### config.mk
export PLATFORM = asap7
export DESIGN_NAME = mem_stall_port
export DESIGN_NICKNAME = d
export VERILOG_FILES = /design/src/rtl/mem_model_pkg.sv /design/src/rtl/mem_stall_port.sv
export SDC_FILE = /design/constraint.sdc
export NUM_CORES = 1
export LEC_CHECK = 0
export BUFFER_PORTS_ARGS = -buffer_cell BUFx3_ASAP7_75t_R
export CAP_MARGIN = 20
export CORE_ASPECT_RATIO = 1.5
export CORE_MARGIN = 1
export CORE_UTILIZATION = 60
export CORNER = WC
export CTS_BUF_LIST = BUFx4_ASAP7_75t_R BUFx8_ASAP7_75t_R
export DETAILED_ROUTE_END_ITERATION = 12
export PLACE_DENSITY_LB_ADDON = 0.05
export SYNTH_ARGS = -nofsm -noshare
export SYNTH_HDL_FRONTEND = slang
export SYNTH_SLANG_ARGS = --single-unit
### constraint.sdc
# times in ps, capacitances in fF
create_clock -name clk -period 1590 [get_ports clk]
set_input_delay 318 -clock clk [delete_from_list [all_inputs] [get_ports clk]]
set_output_delay 318 -clock clk [all_outputs]
set_load 0.5 [all_outputs]
### src/rtl/mem_model_pkg.sv
// Shared types for the stall-injecting memory responder: port state, capture
// widths and the captured-request record.
package mem_model_pkg;

  localparam int CAP_ADDR_W  = 64;
  localparam int CAP_DATA_W  = 64;
  localparam int STRB_W      = CAP_DATA_W / 8;
  localparam int STALL_CNT_W = 3;

  typedef enum logic {
    IDLE = 1'b0,
    WAIT = 1'b1
  } port_state_e;

  // Requests are zero-extended into this record so one compare covers all fields.
  typedef struct packed {
    logic [CAP_ADDR_W-1:0] addr;
    logic                  wen;
    logic [STRB_W-1:0]     strb;
    logic [CAP_DATA_W-1:0] wdata;
  } mem_req_cap_t;

endpackage

### src/rtl/mem_stall_port.sv
// One memory channel: bounded-stall grant FSM, request capture and protocol
// checker, and a wrapping completed-transaction counter.
module mem_stall_port
  import mem_model_pkg::*;
#(
  parameter int ADDR_W    = 64,
  parameter int DATA_W    = 64,
  parameter int MAX_STALL = 4,
  parameter int STALL_W   = 3,
  parameter int CNT_W     = 16
) (
  input  logic                clk,
  input  logic                rst,
  input  logic                req,
  input  logic [ADDR_W-1:0]   addr,
  input  logic                wen,
  input  logic [DATA_W/8-1:0] strb,
  input  logic [DATA_W-1:0]   wdata,
  input  logic [STALL_W-1:0]  nd_stall,
  input  logic [DATA_W-1:0]   nd_rdata,
  input  logic                nd_err,
  output logic                gnt,
  output logic                err,
  output logic [DATA_W-1:0]   rdata,
  output logic                proto_viol,
  output logic [CNT_W-1:0]    txn_count
);

  port_state_e        state_q, state_d;
  logic [STALL_W-1:0] cnt_q, cnt_d;
  mem_req_cap_t       cap_q, cap_d;
  logic               viol_q, viol_d;
  logic [CNT_W-1:0]   txn_q, txn_d;

  logic [STALL_W-1:0] stall_s;
  mem_req_cap_t       cur_s;
  logic               gnt_s;

  always_comb begin
    cur_s       = '0;
    cur_s.addr  = CAP_ADDR_W'(addr);
    cur_s.wen   = wen;
    cur_s.strb  = STRB_W'(strb);
    cur_s.wdata = CAP_DATA_W'(wdata);
    if (nd_stall > STALL_W'(MAX_STALL)) begin
      stall_s = STALL_W'(MAX_STALL);
    end else begin
      stall_s = nd_stall;
    end
  end

  always_comb begin
    state_d = state_q;
    cnt_d   = cnt_q;
    cap_d   = cap_q;
    viol_d  = viol_q;
    txn_d   = txn_q;
    gnt_s   = 1'b0;
    case (state_q)
      IDLE: begin
        if (req) begin
          if (stall_s == '0) begin
            gnt_s = 1'b1;
            txn_d = txn_q + CNT_W'(1);
          end else begin
            cnt_d   = stall_s - STALL_W'(1);
            cap_d   = cur_s;
            state_d = WAIT;
          end
        end else begin
          state_d = IDLE;
        end
      end
      WAIT: begin
        // A dropped or altered request aborts without grant; any new request waits for IDLE.
        if (!req || (cur_s != cap_q)) begin
          viol_d  = 1'b1;
          state_d = IDLE;
        end else if (cnt_q == '0) begin
          gnt_s   = 1'b1;
          txn_d   = txn_q + CNT_W'(1);
          state_d = IDLE;
        end else begin
          cnt_d = cnt_q - STALL_W'(1);
        end
      end
      default: begin
        state_d = IDLE;
      end
    endcase
    if (rst) begin
      gnt_s = 1'b0;
    end else begin
      gnt_s = gnt_s;
    end
  end

  always_ff @(posedge clk) begin
    if (rst) begin
      state_q <= IDLE;
      cnt_q   <= '0;
      cap_q   <= '0;
      viol_q  <= 1'b0;
      txn_q   <= '0;
    end else begin
      state_q <= state_d;
      cnt_q   <= cnt_d;
      cap_q   <= cap_d;
      viol_q  <= viol_d;
      txn_q   <= txn_d;
    end
  end

  always_comb begin
    if (gnt_s && !wen) begin
      rdata = nd_rdata;
    end else begin
      rdata = '0;
    end
  end

`ifdef MEM_STALL_MODEL_ERR_INJ_EN
  assign err = nd_err & gnt_s;
`else
  logic unused_nd_err_s;
  assign unused_nd_err_s = nd_err;
  assign err = 1'b0;
`endif

  assign gnt        = gnt_s;
  assign proto_viol = viol_q;
  assign txn_count  = txn_q;

endmodule

==> results by group, run 1 <==
STA
  – Post-layout min period: 1332 ps
  – RSZ-0062 raised after global routing: no
  – Final hold viol count: 0
  – Final period utilization: 0.837
  – Setup TNS: 0 ps
  – # setup viols final: 0
  – Rel. slew slack: 0.164
  – Max Fclk: 751 MHz
  – Measured slew at the worst slew-check pin: 267 ps
  – Clk_skew: 8.29 ps
  – Slew Limit Fails: 0

Synthesis
  – Synth area leaders: DFFHQNx1 (34%), OA211x2 (12%), BUFx2 (10%)
  – Top cells by count, synth: BUFx2 (192), DFFHQNx1 (158), OA211x2 (144), NAND2x1 (142), XNOR2x2 (80)
  – Mapped Cells: 1,009
  – Dominant cell type by area after synthesis: DFFHQNx1
  – Ys flop type: DFFHQNx1
  – Syn_nets: 1,217
  – Synthesized cell area: 135 um2
  – Post-synth ARST share: 0
  – Most frequent cell after synthesis: BUFx2
  – Post-synth top area share: 0.340
  – Mapped Avg Cell Area: 0.134 um2
  – Sequential-to-total area share from yosys stat: 0.340
  – YS warnings: 1
  – Library cells used by synthesis: 34
  – Yosys reg bits: 158

Placement
  – PortBufs: 288
  – Gpl congestion: 0.564
  – DP Area: 149 um2
  – DP HPWL: 2080 um

Critical path
  – Worst-path fanout max: 46
  – Crit path kind: primary input to output pin
  – Worst Setup End Kind: output pin
  – Worst EP required: 1272 ps
  – CP Data Arrival Time: 1014 ps
  – Critical Path Source Type: primary input

Die
  – Top Ports: 291
  – Num rows: 67
  – Die area: 291 um2
  – Core region area: 221 um2
  – Die X: 14.3 um
  – Chip Height: 20.4 um
  – Starting Density: 0.613

Layout
  – Area Overhead vs Synth: 13.5%
  – Share of cells above drive strength 1: 0.566
  – # nets final: 1,331
  – # diodes: 0
  – Post-route cell area: 154 um2

Clock tree
  – Worst skew pair latency: 118 ps
  – Num CTS Buffers: 17
  – Clock-pin slew on the worst setup and hold paths: 26 ps
  – Sink Count: 158
  – Buffers inserted during post-CTS setup optimization: 0
  – CTS tree: done
  – PostCTS Resize Cnt: 0
  – Root buf cell: BUFx4
  – H-tree Lvls: 4
  – Hold-fix buffers, CTS: 0
  – Max Root-Sink Buffers: 2

Power and ir drop
  – P_leak: 2080 nW
  – Power Dens Cells: 1500 nW/um2
  – Maximum vdd ir drop: 0.707 mV

Detailed routing
  – Drt total wl: 2710 um
  – Drt wl/cell: 2.13 um
  – DRT antenna net count: 0
  – Vias/cell: 6.99
  – Iter 0 DRT Violations: 208
  – Via Count: 8,873
  – DR pass1 iterations: 4
  – DRC violations left: 0

Min path
  – HP Class: flip-flop to flip-flop

Global route
  – Largest net degree at the start of global routing: 106
  – GRT Overall Usage: 0.112
  – Vias in the first global route: 8,452
  – First-pass GRT wire length: 4210 um
  – GR Overflow Total: 0

Job
  – Max Cap Violations: 0

Status
  – Status: completed
-- per-stage QoR --
stage	cells	util	power, mW	setup slack, ps	hold slack (ps)
after floorplan	1009	-	0.155	428	88.6
after global placement	1238	0.677	0.163	261	93.9
after detailed placement	1238	0.677	0.164	262	93.3
after CTS	1270	0.696	0.231	260	94.5
after global routing	1270	0.696	0.236	242	99.3
final	1270	0.696	0.230	258	93.5
-- layout by cell type, fill, tap and decap left out, types with 12 or more instances in the layout --
| master | count |
|---|---|
| AND2x4 | 60 |
| AO21x1 | 22 |
| BUFx3 | 289 |
| BUFx8 | 18 |
| DFFHQNx1 | 158 |
| INVx1 | 27 |
| NAND2x1 | 142 |
| NOR2x1 | 25 |
| OA211x2 | 144 |
| OAI22x1 | 12 |
| OR3x1 | 13 |
| OR4x1 | 29 |
| OR5x1 | 17 |
| XNOR2x2 | 80 |
-- critical path: stages --
cell and delay, ps:
BUFx3 25, AO22x1 40, OR5x1 77, OR4x1 64, OR4x1 62, OR5x1 82
OA21x2 58, INVx2 20, AND4x1 85, BUFx6f 80, AND2x4 52, BUFx3 24
-- final cells by class --
cell class / count / area, um2
tie cells: 1 / 0.0437
repair buffers: 296 / 26.0
multi-input cells: 620 / 72.0
inverters: 29 / 1.33
flip-flops and latches: 158 / 46.1
fillers: 1167 / 67.1
clock buffers: 21 / 3.46
clock inverters: 11 / 0.802
well taps: 134 / 3.91
-- sequential cells by signal, indices dropped and copies added, names as in the netlist --
register	cells
cap_q	137
cnt_q	3
proto_viol	1
state_q	1
txn_count	16
-- metal layers --
layer / vias up / GRT usage / wire length [um]
M6: 0 / 0 / 0
M7: - / 0 / 0
M3: 493 / 0.219 / 1260
M2: 4690 / 0.240 / 1030
M4: 137 / 0.0459 / 254
M5: 0 / 0.0460 / 165
M1: 3553 / - / -
-- where the power goes --
group / total [mW] / internal, mW / switching, mW / leakage [nW]
clock network: 0.0688 / 0.0346 / 0.0340 / 76.0
registers: 0.109 / 0.102 / 0.00659 / 440
logic: 0.0522 / 0.0316 / 0.0191 / 1560
-- kinds of logic after synthesis --
kind of cell	after synthesis	share of synthesized area
and+or+nand+nor	316	0.240
DFF	158	0.340
xor gates and xnor gates	88	0.105
buffers and inverters	230	0.127
other	1	0.000323
AOI/OAI and AO/OA	216	0.187
-- final timing paths --
path | depth (start not counted) | from | end | slack (ps)
hold reg to reg | 1 | txn_count[12] | txn_count[12] | 94
setup reg to reg | 9 | cap_q[123] | txn_count[12] | 892
setup / recovery | 12 | addr[25] | rdata[4] | 258
hold / removal | 1 | txn_count[12] | txn_count[12] | 94
(Power assumes the default switching activity.)
==> run 2, diff against run 1 <==
--- a/config.mk
+++ b/config.mk
@@ -5,11 +5,12 @@
 export SDC_FILE = /design/constraint.sdc
 export NUM_CORES = 1
 export LEC_CHECK = 0
+export ABC_AREA = 1
 export BUFFER_PORTS_ARGS = -buffer_cell BUFx3_ASAP7_75t_R
 export CAP_MARGIN = 20
 export CORE_ASPECT_RATIO = 1.5
 export CORE_MARGIN = 1
-export CORE_UTILIZATION = 60
+export CORE_UTILIZATION = 56
 export CORNER = WC
 export CTS_BUF_LIST = BUFx4_ASAP7_75t_R BUFx8_ASAP7_75t_R
 export DETAILED_ROUTE_END_ITERATION = 12
==> constraint.sdc (replaced) <==
# times in ps, capacitances in fF
create_clock -name clk -period 1283 [get_ports clk]
set_input_delay 256.6 -clock clk [delete_from_list [all_inputs] [get_ports clk]]
set_output_delay 256.6 -clock clk [all_outputs]
set_load 0.5 [all_outputs]
==> run 2 against run 1 <==
Cell area up 15%. Wire length hardly changed. Critical endpoint is now rdata[45]. Sequential share of layout area is 3.8 points lower. Critical path type unchanged.
==> results by group, run 2 <==
Status
  – Status: completed

Placement
  – Placed insts: 1,520
  – DP HPWL: 2090 um
  – Gpl congestion: 0.538
  – PortBufs: 288

STA
  – Clk_skew: 7.52 ps
  – # setup viols final: 0
  – Max Fclk: 903 MHz
  – Setup TNS: 0 ps
  – RSZ-0062 raised after global routing: no
  – Slew Limit Fails: 0
  – Final period utilization: 0.863
  – Final hold viol count: 0
  – Rel. slew slack: 0.156
  – WHS: 97.2 ps
  – Post-layout min period: 1108 ps
  – Measured slew at the worst slew-check pin: 270 ps

Critical path
  – CP Data Arrival Time: 851 ps
  – Worst Setup SP: wen
  – Critical Path Source Type: primary input
  – Worst-path fanout max: 57
  – Worst Setup End Kind: output pin
  – Reg2reg start: state_q
  – Crit path kind: primary input to output pin
  – Worst EP required: 1026 ps

Clock tree
  – Root buf cell: BUFx4
  – Sink Count: 158
  – Max Root-Sink Buffers: 2
  – PostCTS Resize Cnt: 0
  – Buffers inserted during post-CTS setup optimization: 0
  – Clock-pin slew on the worst setup and hold paths: 26 ps
  – CTS tree: done
  – Hold-fix buffers, CTS: 0
  – Num CTS Buffers: 17
  – H-tree Lvls: 4
  – Worst skew pair latency: 119 ps

Detailed routing
  – DRT antenna net count: 0
  – Via Count: 9,473
  – Vias/cell: 6.10
  – DR pass1 iterations: 4
  – Iter 0 DRT Violations: 250
  – Drt total wl: 2710 um
  – Drt wl/cell: 1.75 um
  – DRC violations left: 0

Die
  – Top Ports: 291
  – Chip Height: 21.8 um
  – Die X: 15.2 um
  – Starting Density: 0.565
  – Core region area: 260 um2
  – Num rows: 73
  – Die area: 332 um2

Layout
  – # nets final: 1,601
  – # diodes: 0
  – Max reg flops: 137
  – Commonest non-fill, non-tap cells in the layout: BUFx3 (288), NOR2x1 (194), AO21x1 (158), DFFHQNx1 (158), AND2x2 (143)
  – Area Overhead vs Synth: 20.0%
  – Final Non-Filler Cells: 1,552
  – Most common cell after layout, fill and taps aside: BUFx3
  – Layout Utilization: 0.677
  – Share of cells above drive strength 1: 0.445
  – Reg with most FFs: cap_q

Global route
  – First-pass GRT wire length: 4320 um
  – Largest net degree at the start of global routing: 88
  – GR Overflow Total: 0
  – Vias in the first global route: 9,252
  – GRT Overall Usage: 0.100

Power and ir drop
  – Tot Pwr: 290 uW
  – Maximum vdd ir drop: 0.662 mV
  – Power Dens Cells: 1650 nW/um2
  – P_leak: 2240 nW

Synthesis
  – Mapped Cells: 1,145
  – Syn_nets: 1,353
  – Yosys reg bits: 158
  – Library cells used by synthesis: 22
  – Synth area leaders: DFFHQNx1 (31%), NOR2x1 (12%), XOR2x2 (11%)
  – Dominant cell type by area after synthesis: DFFHQNx1
  – YS warnings: 1
  – Mapped Avg Cell Area: 0.128 um2
  – Most frequent cell after synthesis: NOR2x1
  – Post-synth ARST share: 0
  – Top cells by count, synth: NOR2x1 (194), AO21x1 (158), DFFHQNx1 (158), AND2x2 (143), XOR2x2 (105)
  – Post-synth top area share: 0.314
  – Sequential-to-total area share from yosys stat: 0.314
  – Ys flop type: DFFHQNx1
  – Synthesized cell area: 147 um2

Job
  – Max Cap Violations: 0

Min path
  – Hold Path Origin: txn_count[4]
  – HP Class: flip-flop to flip-flop
-- run 2: changes by cell type after synthesis, moves of 64 or more --
cell and change:
NOR2x1 +169, OA211x2 -144, INVx1 +64, BUFx2 -130, XOR2x2 +105, AO21x1 +136, AND2x2 +132, NAND2x1 -100
-- run 2: kinds of logic after synthesis --
logic type	count (synthesis)	synth area share
and+or+nand+nor	492	0.342
DFF	158	0.314
buffers and inverters	161	0.0646
xor gates and xnor gates	152	0.166
other	1	0.000298
AOI/OAI and AO/OA	181	0.113
-- run 2: power breakdown --
group / switching, mW / internal [mW]
Combinational: 0.0317 / 0.0426
Clock: 0.0414 / 0.0427
Sequential: 0.00530 / 0.124
Total: 0.0784 / 0.209
-- run 2: cell type report --
type                            count  area, um2
Fill cell                        1446       83.8
Inverter                           92       4.07
Multi-Input combinational cell    825       91.0
Tie cell                            1     0.0437
Timing Repair Buffer              298       26.2
Clock inverter                     12      0.816
Tap cell                          146       4.26
Sequential cell                   158       46.1
Clock buffer                       20       3.43
-- run 2: layer usage --
| metal | routed length (um) | vias up | track usage |
|---|---|---|---|
| M1 | - | 4080 | - |
| M2 | 972 | 4820 | 0.206 |
| M7 | 0 | - | 0 |
| M3 | 1230 | 422 | 0.191 |
| M5 | 187 | 2 | 0.0482 |
| M4 | 315 | 147 | 0.0485 |
| M6 | 0 | 2 | 0 |
-- run 2: final timing paths --
| kind | end | slack (ps) | cells after the start |
|---|---|---|---|
| max | rdata[45] | 175 | 14 |
| min | txn_count[4] | 97 | 2 |
| max reg2reg | cnt_q[0] | 673 | 10 |
| min reg2reg | txn_count[4] | 97 | 2 |
-- run 2: per-stage QoR --
stage	setup slack [ps]	instance area (um2)
5_1_grt	159	176
4_1_cts	200	176
6_report	175	176
3_3_place_gp	208	172
3_5_place_dp	202	172
2_1_floorplan	399	147
-- run 2: critical path, cell delays in order --
cell and delay [ps]:
BUFx4 68, XOR2x2 61, NAND2x1 22, NOR2x1 21, NAND2x1 20, NOR2x1 19
NAND2x1 20, NOR2x1 20, NAND2x1 25, OAI21x1 32, NAND3x1 36, BUFx6f 90
NOR3x1 57, BUFx3 40
